File: config.mk
export PLATFORM = asap7
export DESIGN_NAME = mem_port_ctrl
export DESIGN_NICKNAME = d
export VERILOG_FILES = /design/src/rtl/mem_port_ctrl.sv
export SDC_FILE = /design/constraint.sdc
export NUM_CORES = 1
export LEC_CHECK = 0
export ABC_CLOCK_PERIOD_IN_PS = 310
export BUFFER_PORTS_ARGS = -buffer_cell BUFx2_ASAP7_75t_R
export CAP_MARGIN = 20
export CORE_ASPECT_RATIO = 1.2
export CORE_MARGIN = 1.2
export CORE_UTILIZATION = 49
export CORNER = TC
export DETAILED_ROUTE_END_ITERATION = 16
export PLACE_DENSITY = 0.81
export SLEW_MARGIN = 0
export SYNTH_ARGS = -nofsm -noshare
export SYNTH_HDL_FRONTEND = slang
export SYNTH_SLANG_ARGS = --single-unit
export TNS_END_PERCENT = 100
File: constraint.sdc
# times in ps, capacitances in fF
create_clock -name clk -period 310 [get_ports clk]
set_input_delay 15.5 -clock clk [delete_from_list [all_inputs] [get_ports clk]]
set_output_delay 15.5 -clock clk [all_outputs]
set_load 5 [all_outputs]
File: src/rtl/mem_port_ctrl.sv
// Single-port SRAM request/response controller: accepts one load or store at a
// time, range-checks the address and returns a registered response.
module mem_port_ctrl #(
    parameter int DATA_W    = 16,
    parameter int ADDR_W    = 8,
    parameter int MEM_DEPTH = 128
) (
    input  logic              clk,
    input  logic              rst,
    input  logic              req_valid,
    output logic              req_ready,
    input  logic              req_we,
    input  logic [ADDR_W-1:0] req_addr,
    input  logic [DATA_W-1:0] req_wdata,
    output logic              rsp_valid,
    input  logic              rsp_ready,
    output logic [DATA_W-1:0] rsp_rdata,
    output logic              rsp_err,
    output logic [ADDR_W-1:0] mem_addr,
    output logic [DATA_W-1:0] mem_din,
    output logic              mem_we,
    input  logic [DATA_W-1:0] mem_dout
);

    typedef enum logic [2:0] {
        IDLE  = 3'd0,
        WRITE = 3'd1,
        READ  = 3'd2,
        RESP  = 3'd3,
        ERR   = 3'd4
    } state_t;

    state_t state, state_next;

    logic [ADDR_W-1:0] addr_q;
    logic [DATA_W-1:0] data_q;
    logic [DATA_W-1:0] rdata_q;
    logic              err_q;
    logic              accept;
    logic              addr_bad;

    assign accept   = req_valid && (state == IDLE);
    assign addr_bad = 32'(req_addr) >= MEM_DEPTH;

    always_ff @(posedge clk) begin
        if (rst) begin
            state <= IDLE;
        end else begin
            state <= state_next;
        end
    end

    always_comb begin
        state_next = state;
        case (state)
            IDLE: begin
                if (accept) begin
                    if (addr_bad) begin
                        state_next = ERR;
                    end else if (req_we) begin
                        state_next = WRITE;
                    end else begin
                        state_next = READ;
                    end
                end
            end
            WRITE, READ, ERR: state_next = RESP;
            RESP: begin
                if (rsp_ready) begin
                    state_next = IDLE;
                end
            end
            default: state_next = IDLE;
        endcase
    end

    // Out-of-range requests never touch the SRAM port, so the port registers
    // only capture legal requests and otherwise keep their previous values.
    always_ff @(posedge clk) begin
        if (rst) begin
            addr_q  <= '0;
            data_q  <= '0;
            rdata_q <= '0;
            err_q   <= 1'b0;
        end else begin
            if (accept && !addr_bad) begin
                addr_q <= req_addr;
                data_q <= req_wdata;
            end
            case (state)
                WRITE: begin
                    rdata_q <= '0;
                    err_q   <= 1'b0;
                end
                READ: begin
                    rdata_q <= mem_dout;
                    err_q   <= 1'b0;
                end
                ERR: begin
                    rdata_q <= '0;
                    err_q   <= 1'b1;
                end
                default: begin
                end
            endcase
        end
    end

    assign req_ready = (state == IDLE);
    assign rsp_valid = (state == RESP);
    assign rsp_rdata = rdata_q;
    assign rsp_err   = err_q;
    assign mem_addr  = addr_q;
    assign mem_din   = data_q;
    assign mem_we    = (state == WRITE) && !rst;

endmodule
# After elaboration in Yosys (flattened, before gate mapping)
# Cells that the tools add are included.
dict set report totals {
  mem_bits_rw 0
  in_bits 45
  latchBits 0
  elab_cells 31
  out_inout_bits 44
  romBits 0
  reg_bits 44
  n_memories 0
}
dict set report classes {
  add_sub_neg 0
  eq_ne 6
  reduce_logical 12
  shifts 0
  n_bitwise 0
  multipliers 0
  div 0
  mux 7
  magnitude_cmp 1
}
# operator count
set ops {}
lappend ops {{16-bit one-hot mux with 2 select lines} 1}
lappend ops {{3-bit two-way mux} 3}
lappend ops {{3-bit one-hot mux with 3 select lines} 1}
lappend ops {{8-bit >= comparator (second input constant)} 1}
lappend ops {{3-bit by 2-bit == test with 1-bit output (second input constant)} 2}
lappend ops {{2-bit by 1-bit != test with 1-bit output (second input constant)} 2}
lappend ops {{2-bit nonzero test} 2}
lappend ops {{2-bit OR reduction} 2}
lappend ops {{3-bit by 1-bit == test with 1-bit output (second input constant)} 1}
lappend ops {{3-bit == test (second input constant)} 1}
lappend ops {{1-bit logical AND} 3}
lappend ops {{3-bit logical NOT} 1}
lappend ops {{3-bit OR reduction} 1}
lappend ops {{1-bit logical NOT} 2}
lappend ops {{2-bit two-way mux} 1}
lappend ops {{1-bit one-hot mux with 2 select lines} 1}
lappend ops {{2-bit AND reduction} 1}

# Logic depth before layout (Yosys ltp)
# Gate-level depths: netlist of the first run.
dict set report depth {
  word_depth 4
  ltp_mapped 7
  mapped_depth_nobuf 5
}

# Worst setup path before layout of the first run
# No wires, ideal clock.
dict set report synth_path {
  path_kind {register to register}
  from {reg state[2]}
  to {reg data_q[0], in the netlist mem_din[0]}
  t_required_ps 289.9
  setup_slack_ps 82.2
  setup_time_ps 20.1
  stages_incl_launch_ff 8
  synth_period_minus_slack_ps 227.8
  n_path_buf 3
  arrival_time_ps 207.7
  path_cell_list {DFFHQNx1 -> BUFx6f -> NAND3x2 -> OR3x2 -> BUFx6f -> BUFx12f -> NAND2x1 -> OA211x2}
}
dict set report synth_via {
  elab_chain_len 3
}
# item line
set synth_lines {}
lappend synth_lines {{from (decl)} 33} ;# state_t state, state_next;
lappend synth_lines {{from (signal assigned)} 49} ;# state <= state_next;
lappend synth_lines {{3-bit logical NOT} 42} ;# assign accept = req_valid && (state == IDLE);
lappend synth_lines {{1-bit logical AND} 42}
lappend synth_lines {{1-bit logical AND} 86} ;# if (accept && !addr_bad) begin
lappend synth_lines {{to (signal assigned)} 88} ;# data_q <= req_wdata;
lappend synth_lines {{to (decl)} 36} ;# logic [DATA_W-1:0] data_q;
# Every way passes these cells.
# A chain may end at the register's enable or synchronous reset.

# Worst setup path in the final report of the first run
dict set report layout_path {
  from {reg state[1]}
  to {reg data_q[6], in the netlist mem_din[6]}
}
# Same word-level chain as after synthesis.

==> results of run 1 <==
==> what timing repair did <==
| item | 4_1_cts | 5_1_grt |
|---|---|---|
| hold buffers | 43 | 20 |
| hold endpoints to repair | 42 | 20 |
| endpoints found under the setup margin | 0 | 0 |
==> worst paths after layout <==
kind | from | endpoint
setup / recovery | state[1] | mem_din[6]
setup reg to reg | state[1] | mem_din[6]
hold / removal | req_wdata[8] | mem_din[8]
hold reg to reg | mem_addr[7] | mem_addr[7]
==> state kept, by name, summed over array words and instances (netlist names) <==
signal / flops
mem_addr: 8
mem_din: 16
rsp_err: 1
rsp_rdata: 16
state: 3
==> cells by family after synthesis <==
family | synth area share
AOI/OAI and AO/OA | 0.198
xor gates and xnor gates | 0.00593
buffers and inverters | 0.143
DFF | 0.475
and+or+nand+nor | 0.177
==> power by group <==
part / internal [µW] / switching [µW] / total (µW)
combinational: 61.9 / 69.8 / 132
sequential: 189 / 9.66 / 199
clock: 57.4 / 53.6 / 111
total: 309 / 133 / 442
==> layout by cell type, fill, tap and decap left out <==
| cell type | count |
|---|---|
| NAND3x2 | 1 |
| INVx1 | 49 |
| AND2x2 | 17 |
| AO32x1 | 17 |
| OR3x1 | 2 |
| INVx2 | 1 |
| AND4x1 | 2 |
| BUFx4f | 1 |
| AND3x1 | 3 |
| OA211x2 | 25 |
| BUFx24 | 1 |
| AO33x2 | 2 |
| DFFHQNx1 | 44 |
| XOR2x2 | 1 |
| BUFx3 | 4 |
| NAND2x1 | 26 |
| AO21x1 | 2 |
| BUFx6f | 2 |
| BUFx2 | 157 |
| OR3x2 | 1 |
==> layer usage <==
| layer | routed length (µm) | track usage | share of wire |
|---|---|---|---|
| M7 | 0 | 0 | 0 |
| M6 | 0 | 0 | 0 |
| M5 | 33 | 0.0267 | 0.054 |
| M4 | 68 | 0.0429 | 0.11 |
| M3 | 285 | 0.136 | 0.46 |
| M2 | 229 | 0.148 | 0.37 |
==> metrics by stage <==
step                worst slack (ps)  hold WS, ps  std cells
finish                          37.1         2.93        416
global route                    30.1       -0.940        416
global placement                46.5         38.6        345
detailed placement              43.5         38.9        345
CTS                             38.9        0.503        396
floorplan                       82.2         17.6        208
==> worst min-delay path: cells and delay by family <==
| kind | cells | cell delay [ps] |
|---|---|---|
| compound gates | 1 | 30 |
| buf+inv | 2 | 32 |
==> cell usage after synthesis <==
cell type and count:
OR3x2 1, DFFHQNx1 44, AO33x2 2, AO32x1 17, BUFx3 1, INVx1 49, AO21x1 2, OA211x2 25
AND2x2 17, BUFx2 7, BUFx4f 2, BUFx6f 4, AND4x1 2, INVx2 1, XOR2x2 1, OR3x1 2
AND3x1 3, BUFx12f 1, NAND2x1 26, NAND3x2 1
==> final cells by class <==
type	count	area (µm²)	share of cell area
inverters	50	2.20	0.0555
flip-flops and latches	44	12.8	0.323
well taps	58	1.69	0.0426
multi-input cells	99	10.3	0.260
repair buffers	157	11.6	0.294
clock buffers	8	0.991	0.0250
==> key figures, run 1 <==
Clock network
  • Post-CTS Setup Bufs: 0
  • Clk buf depth: 2
  • CTS buffer count: 5
  • Clock root buffer: BUFx2
  • CTS tree: done
  • Post_cts resized: 0
  • TritonCTS Sinks: 44
  • CTS H-tree lvls: 2
  • Clock slew at reported path FFs: ~42 ps
  • Worst-skew pair later-pin latency: 54 ps

Synth
  • Syn nets: 253
  • Post-synth top area share: 0.475
  • Synth Instances: 208
  • Share of the yosys chip area belonging to registers: 0.475
  • Mapped Area: 27.0 µm²
  • Synthesized area per cell: 0.130 µm²
  • Cell taking the most area after synthesis: DFFHQNx1
  • Largest cells by area after synthesis: DFFHQNx1 (47%), OA211x2 (11%), NAND2x1 (8.4%)
  • Synth Warn #: 1
  • Netlist cell types: 20
  • Post-synthesis register bit count: 44

STA
  • Fmax: 3660 MHz
  • Final min period: 273 ps
  • Actual slew at the worst max-slew pin: around 95 ps
  • Slew Limit Fails: 0
  • Final Setup Violations: 0
  • Worst relative slew slack: 0.702
  • Unrepaired setup endpoints after global routing: false
  • Setup TNS: 0 ps
  • Clock Skew: 5.91 ps
  • Final hold violation count: 0
  • Final period utilization: 0.880

Floorplanning
  • Die Area: approximately 97 µm²
  • Total core area: ~52 µm²
  • Die height: 10.5 µm
  • I/O pins: 89
  • Row count: 29
  • Initial Util: 0.516
  • Die width: 9.18 µm

Worst hold path
  • Worst Hold Path Cells: 3
  • Worst min path class: in2reg

Status
  • Status: finished clean

Layout
  • Core Util, Final: 0.757
  • Share of cells above drive strength 1: 0.595
  • Design area: 39.7 µm²
  • P&R area growth vs syn: 46.8%
  • Fill cells: 268
  • Diodes inserted: 0
  • Final nets: 402

Critical path
  • Reg2Reg Setup Slack: ~37 ps
  • Crit start category: flop
  • Arr. time, crit path: 316 ps
  • Largest delay share family, worst path: simple AND/OR/NAND/NOR gates
  • Max stage delay cell, worst path: DFFHQNx1
  • R2R depth: 5
  • CP endpoint kind: flop
  • CP max stage delay: a little under 90 ps
  • CP Buf/Inv Count: 1
  • CP Depth: 5
  • Crit Path Max Fanout: 17
  • Worst Setup Path Type: reg2reg
  • Critical Path, Cell by Cell: NAND3x2 > OR3x2 > BUFx6f > NAND2x1 > OA211x2
  • Req. time, crit path: 353 ps

Route
  • DRT Wirelength: 616 µm
  • Via-to-Cell Ratio: roughly 5.6
  • Remaining antenna violation count: 0
  • Wirelength per Cell: approximately 1.5 µm
  • Drt drc: 0
  • Initial DRC count: 16
  • DR vias: 2339
  • Pre-Repair DR Iteration Count: 4

Placement
  • # port buffers: 88
  • Post-DP Area: 34.1 µm²
  • Detailed placement HPWL: 398 µm
  • Routability congestion estimate: 0.521

Power and ir drop
  • Largest vdd supply drop: 0.00297 V
  • Leakage power: 0.0364 µW
  • Power consumption: 442 µW
  • PwrDens: ~11000 nW/µm²

Global routing
  • Largest net degree at the start of global routing: 21
  • Global route overflow: 0
  • GRT Resource Usage Total: 0.0720
  • Vias in the first global route: approximately 2.1k
  • First-pass GRT wire length: 928 µm

Flow run
  • MaxCap Viol Count: 0
Note: power is estimated with default switching activity, not from simulation.
==> run 2: changes to the inputs <==
- CTS_CLUSTER_SIZE: default -> 12
- SETUP_SLACK_MARGIN: default -> 50.0
==> run 2 against run 1 <==
Power about the same. Register-to-register slack improved by 17 ps. Core utilization increased by 0.22 points. Clock skew decreased by 0.43 ps. Critical path depth decreased by 1. Highest routed layer unchanged.
==> key figures, run 2 (same netlist as run 1, synthesis figures left out) <==
Critical path
  • Worst Setup Path Type: reg2reg
  • CP Depth: 4 (-1)
  • Reg2Reg Setup Slack: 54 ps (+17 ps)
  • Largest delay share family, worst path: simple AND/OR/NAND/NOR gates
  • CP Buf/Inv Count: 1 (unchanged)
  • Max stage delay cell, worst path: DFFHQNx2
  • Critical Path, Cell by Cell: INVx1 > AND3x1 > AO32x1 > AND2x2
  • Crit Path Max Fanout: 16 (-1)
  • CP endpoint kind: flop
  • Arr. time, crit path: 298 ps (-18 ps)
  • Reg2Reg Launch Point: state[1]
  • CP max stage delay: 86 ps (-2 ps)
  • Req. time, crit path: 352 ps (about the same)
  • Crit start category: flop
  • R2R depth: 4 (-1)
  • RR Endpoint: rsp_rdata[0]

Worst hold path
  • Hold_sp: req_wdata[8]
  • Hold path endpoint: mem_din[8]
  • Worst min path class: in2reg
  • Worst Hold Path Cells: 3 (unchanged)

Clock network
  • CTS H-tree lvls: 2 (unchanged)
  • Clock slew at reported path FFs: 41 ps (about the same)
  • CTS buffer count: 5 (unchanged)
  • TritonCTS Sinks: 44 (unchanged)
  • Worst-skew pair later-pin latency: 54 ps (about the same)
  • Clk buf depth: 2 (unchanged)
  • CTS tree: done
  • Clock root buffer: BUFx2

Status
  • Status: finished clean

Layout
  • Most common cell after layout, fill and taps aside: BUFx2
  • Final nets: 403 (+0.25%)
  • Diodes inserted: 0 (unchanged)
  • Final cell count without fillers: 417 (+0.24%)
  • Most frequent cells in the layout: BUFx2 (156), INVx1 (49), DFFHQNx1 (43)
  • P&R area growth vs syn: 47.3%
  • Fill cells: 261 (-2.6%)
  • Share of cells above drive strength 1: 0.599 (+0.00391)

Placement
  • Routability congestion estimate: 0.521 (unchanged)
  • Detailed placement HPWL: 398 µm (unchanged)
  • Post-Place Worst Slack: 43.5 ps (unchanged)
  • # port buffers: 88 (unchanged)
  • Placed insts: 345 (unchanged)

Floorplanning
  • Die Area: 96.7 µm² (unchanged)
  • Total core area: 52.4 µm² (unchanged)
  • Die width: 9.18 µm (unchanged)
  • I/O pins: 89 (unchanged)
  • Initial Util: 0.516 (unchanged)
  • Row count: 29 (unchanged)
  • Die height: 10.5 µm (unchanged)

STA
  • Setup TNS: 0 ps (unchanged)
  • Worst relative slew slack: 0.700 (-0.00248)
  • Unrepaired setup endpoints after global routing: false
  • Clock Skew: 5.48 ps (-0.434 ps)
  • Setup slack after layout: 53.8 ps (+16.7 ps)
  • Slew Limit Fails: 0 (unchanged)
  • Actual slew at the worst max-slew pin: 96.1 ps (+0.794 ps)
  • Final hold violation count: 0 (unchanged)
  • Final min period: 256 ps (-16.7 ps)
  • Final period utilization: 0.826 (-0.0539)
  • Final Setup Violations: 0 (unchanged)
  • Fmax: 3900 MHz (+6.5%)

Global routing
  • Largest net degree at the start of global routing: 21 (unchanged)
  • Global route overflow: 0 (unchanged)
  • Vias in the first global route: 2159 (+0.84%)
  • First-pass GRT wire length: 936 µm (+0.86%)
  • GRT Resource Usage Total: 0.0730 (+0.000952)

Route
  • DR vias: 2358 (+0.81%)
  • DRT Wirelength: 623 µm (+1.1%)
  • Wirelength per Cell: 1.49 µm (+0.89%)
  • Initial DRC count: 27 (+11)
  • Drt drc: 0 (unchanged)
  • Pre-Repair DR Iteration Count: 3 (-1)
  • Remaining antenna violation count: 0 (unchanged)
  • Via-to-Cell Ratio: 5.65 (+0.57%)

Power and ir drop
  • PwrDens: 11100 nW/µm² (-0.21%)
  • Largest vdd supply drop: 0.00277 V (-6.7%)
  • Leakage power: 0.0367 µW (+0.86%)
  • Power consumption: 442 µW (about the same)

Flow run
  • MaxCap Viol Count: 0 (unchanged)
-- run 2: final cells by class --
| class | count | area [µm²] | area share |
|---|---|---|---|
| Tap cell | 58 | 1.69 | 0.0425 |
| Sequential cell | 44 | 12.8 | 0.323 |
| Multi-Input combinational cell | 99 | 10.3 | 0.259 |
| Timing Repair Buffer | 158 | 11.8 | 0.295 |
| Inverter | 50 | 2.20 | 0.0553 |
| Clock buffer | 8 | 0.991 | 0.0249 |
-- run 2: metal layers --
metal	vias up	global-route usage	wire [µm]	part of all wire
M1	979	-	-	-
M2	1193	0.149	226	0.36
M3	148	0.139	294	0.47
M4	38	0.0429	70	0.11
M5	0	0.0267	32	0.051
M6	0	0	0	0
M7	-	0	0	0
-- run 2: repair_timing --
item,in CTS,in global routing
setup buffers,2,0
hold endpoints to repair,42,19
gates resized for setup,1,0
endpoints found under the setup margin,16,0
hold buffers,43,19
-- run 2: metrics by stage --
step           hold WS, ps  utilization  cell area, µm²
6_report              3.52        0.759            39.8
5_1_grt             -0.367        0.759            39.8
4_1_cts              0.502        0.733            38.4
3_5_place_dp          38.9        0.650            34.1
3_3_place_gp          38.6        0.650            34.1
2_1_floorplan         17.6            -            27.0
-- run 2: power breakdown --
part	internal, µW	switching, µW
registers	190	9.61
clock network	57.3	53.0
logic	62.4	70.1
total	309	133
-- run 2: worst min-delay path, delay by kind of cell --
kind                   cells  cell delay, ps
AO/OA/AOI/OAI              1              30
buffers and inverters      2              32
-- run 2: worst max-delay path by stage --
stage                        start           end
after floorplan           state[2]    mem_din[0]
after global placement    state[1]    mem_din[9]
after detailed placement  state[1]   mem_din[10]
after CTS                 state[1]  rsp_rdata[0]
after global routing      state[0]        mem_we
final                     state[1]  rsp_rdata[0]
==> run 3: changes to the inputs <==
- ABC_CLOCK_PERIOD_IN_PS: 310 -> 230
- CORE_UTILIZATION: 49 -> 44
- PLACE_DENSITY: 0.81 -> 0.77
- clock period: 310 -> 230 ps (I/O delays scaled with it)
==> run 3 against run 2 <==
The run now ends with setup timing unresolved. Clock skew down 1.0 ps. Critical path depth up 2. Sequential power up 34%. Maximum frequency up 7.1%. Worst setup slack worse by 63 ps. Combinational power up 75%. Clock power up 26%. Highest routed layer unchanged. Largest cell class is now non-clock buffers. Sequential share of layout area down 3.2 points.
==> key figures, run 3 (same netlist as run 1, synthesis figures left out) <==
Floorplanning
  • I/O pins: 89 (unchanged)
  • Total core area: 59.2 µm² (+13%)
  • Die width: 9.56 µm (+4.1%)
  • Die Area: 105 µm² (+8.5%)
  • Row count: 31 (+6.9%)
  • Initial Util: 0.457 (-0.0590)
  • Die height: 11.0 µm (+4.3%)

Layout
  • Most frequent cells in the layout: BUFx2 (161), INVx1 (48), DFFHQNx1 (44)
  • Final cell count without fillers: 460 (+10%)
  • Diodes inserted: 0 (unchanged)
  • Final nets: 442 (+9.7%)
  • Fill cells: 263 (+0.77%)
  • P&R area growth vs syn: 63.4%
  • Core Util, Final: 0.746 (-0.0133)
  • Most common cell after layout, fill and taps aside: BUFx2
  • Share of cells above drive strength 1: 0.653 (+0.0544)
  • Design area: 44.2 µm² (+11%)

Power and ir drop
  • PwrDens: 14400 nW/µm² (+30%)
  • Sequential power share: 0.417 (-0.034)
  • Clock power frac: 0.218 (-0.031)
  • Net Sw Power: 195 µW (+47%)
  • Leakage power: 0.0435 µW (+18%)
  • Logic pwr share: 0.365 (+0.065)
  • Internal: 442 µW (+43%)
  • Switching Share: 0.306 (+0.00641)
  • Largest vdd supply drop: 0.00423 V (+53%)

Clock network
  • Clock slew at reported path FFs: 40 ps (about the same)
  • Clock root buffer: BUFx2
  • Clk buf depth: 2 (unchanged)
  • CTS H-tree lvls: 2 (unchanged)
  • Worst-skew pair later-pin latency: 54 ps (about the same)
  • CTS tree: done
  • CTS buffer count: 5 (unchanged)
  • TritonCTS Sinks: 44 (unchanged)

STA
  • Unrepaired setup endpoints after global routing: true
  • Setup slack after layout: -9.28 ps (-63.1 ps)
  • Slew Limit Fails: 0 (unchanged)
  • Fmax: 4180 MHz (+7.1%)
  • Final hold violation count: 0 (unchanged)
  • Final period utilization: 1.04 (+0.214)
  • Final Setup Violations: 12 (+12)
  • Clock Skew: 4.46 ps (-1.01 ps)
  • Worst relative slew slack: 0.743 (+0.0437)
  • Actual slew at the worst max-slew pin: 82.2 ps (-14.0 ps)
  • Final min period: 239 ps (-16.9 ps)
  • Final hold slack: 3.15 ps (-0.370 ps)

Global routing
  • GR peak layer: M3
  • GRT Resource Usage Total: 0.0788 (+0.00580)
  • Largest net degree at the start of global routing: 26 (+24%)
  • Global route overflow: 0 (unchanged)
  • First-pass GRT wire length: 1.07 mm (+14%)
  • Routing usage on M3: 0.162 (+0.0233)
  • M2 Track Usage GR: 0.154 (+0.00461)
  • Vias in the first global route: 2420 (+12%)
  • M4 usage: 0.0395 (-0.00333)

Placement
  • Detailed placement HPWL: 416 µm (+4.4%)
  • # port buffers: 88 (unchanged)
  • Post-DP Area: 34.9 µm² (+2.4%)
  • Placed insts: 355 (+2.9%)
  • Post-Place Worst Slack: 1.11 ps (-42.4 ps)
  • Routability congestion estimate: 0.518 (-0.50%)

Critical path
  • Worst Setup Path Type: reg2reg
  • R2R depth: 6 (+2)
  • Max stage delay cell, worst path: DFFHQNx1
  • CP endpoint kind: flop
  • Req. time, crit path: 274 ps (-79 ps)
  • Critical path origin: state[1]
  • Reg2Reg Launch Point: state[1]
  • Crit Path Max Fanout: 11 (-5)
  • RR Endpoint: mem_addr[5]
  • CP max stage delay: 65 ps (-21 ps)
  • Reg2Reg Setup Slack: -9 ps (-63 ps)
  • Largest delay share family, worst path: simple AND/OR/NAND/NOR gates
  • CP Depth: 6 (+2)
  • CP endpoint: mem_addr[5]
  • Critical Path, Cell by Cell: BUFx3 > NAND3x2 > OR3x2 > BUFx4f > NAND2x1 > OA211x2
  • Arr. time, crit path: 283 ps (-15 ps)
  • Crit start category: flop
  • CP Buf/Inv Count: 2 (+1)

Route
  • DR vias: 2557 (+8.4%)
  • Wirelength per Cell: 1.61 µm (+8.0%)
  • Initial DRC count: 39 (+44%)
  • Pre-Repair DR Iteration Count: 4 (+1)
  • Via-to-Cell Ratio: 5.56 (-1.7%)
  • Drt drc: 0 (unchanged)
  • Remaining antenna violation count: 0 (unchanged)
  • DRT Wirelength: 742 µm (+19%)

Flow run
  • MaxCap Viol Count: 0 (unchanged)

Status
  • Failing checks: setup timing
  • Status: finished, violations left

Worst hold path
  • Worst min path class: in2reg
## run 3: changes by cell type in the layout (fill, tap and decap cells not counted), moves of 2 or more
cell     previous run  this run
BUFx4f              1         3
NAND2x2             0         5
BUFx2             156       161
NAND2x1            26        21
BUFx6f              2        12
BUFx10              0         2
BUFx3               6        27
## run 3: worst min path at each step
stage | start | to | slack, ps | depth (start not counted)
after floorplan | req_addr[7] | state[2] | 14 | 1
after global placement | req_addr[7] | state[2] | 35 | 2
after detailed placement | req_addr[7] | state[2] | 35 | 2
after CTS | mem_dout[8] | rsp_rdata[8] | 0.9 | 4
after global routing | mem_dout[7] | rsp_rdata[7] | 0.07 | 4
final | mem_dout[6] | rsp_rdata[6] | 3 | 4
## run 3: timing repair
item,CTS,global route
hold buffers,66,8
setup buffers,7,13
hold endpoints to repair,42,8
gates resized for setup,15,14
cloned,1,2
setup endpoints to repair,46,58
pin swaps,4,9
## run 3: through the flow
| stage | power [µW] | TNS, ps |
|---|---|---|
| 4_1_cts | 614 | 0 |
| 3_3_place_gp | 446 | 0 |
| 6_report | 637 | -25.6 |
| 5_1_grt | 655 | -115 |
| 3_5_place_dp | 447 | 0 |
| 2_1_floorplan | 405 | 0 |
## run 3: power by group through the flow
stage	combinational (µW)	sequential, µW	clock, µW
finish	233	266	139
global placement	168	278	0
floorplan	130	275	0
detailed placement	169	278	0
CTS	208	266	140
global route	241	267	147
## run 3: area by class of cell
| cell class | instances | area (µm²) | share of cell area |
|---|---|---|---|
| Timing Repair Buffer | 197 | 15.7 | 0.356 |
| Tap cell | 62 | 1.81 | 0.0409 |
| Inverter | 50 | 2.29 | 0.0518 |
| Multi-Input combinational cell | 99 | 10.6 | 0.241 |
| Sequential cell | 44 | 12.8 | 0.291 |
| Clock buffer | 8 | 0.889 | 0.0201 |
## run 3: worst reg2reg max path, delay by kind of cell (launching register included)
kind	cells	stage delay, ps
AND/OR/NAND/NOR	3	77
flip-flops	1	65
buffers and inverters	2	59
AO/OA/AOI/OAI	1	29
## run 3: metal layers
metal / routed length, µm / share of wire / vias to the layer above
M5: 27 / 0.036 / 0
M7: 0 / 0 / -
M6: 0 / 0 / 0
M1: - / - / 1057
M4: 86 / 0.12 / 36
M2: 238 / 0.32 / 1294
M3: 389 / 0.52 / 170
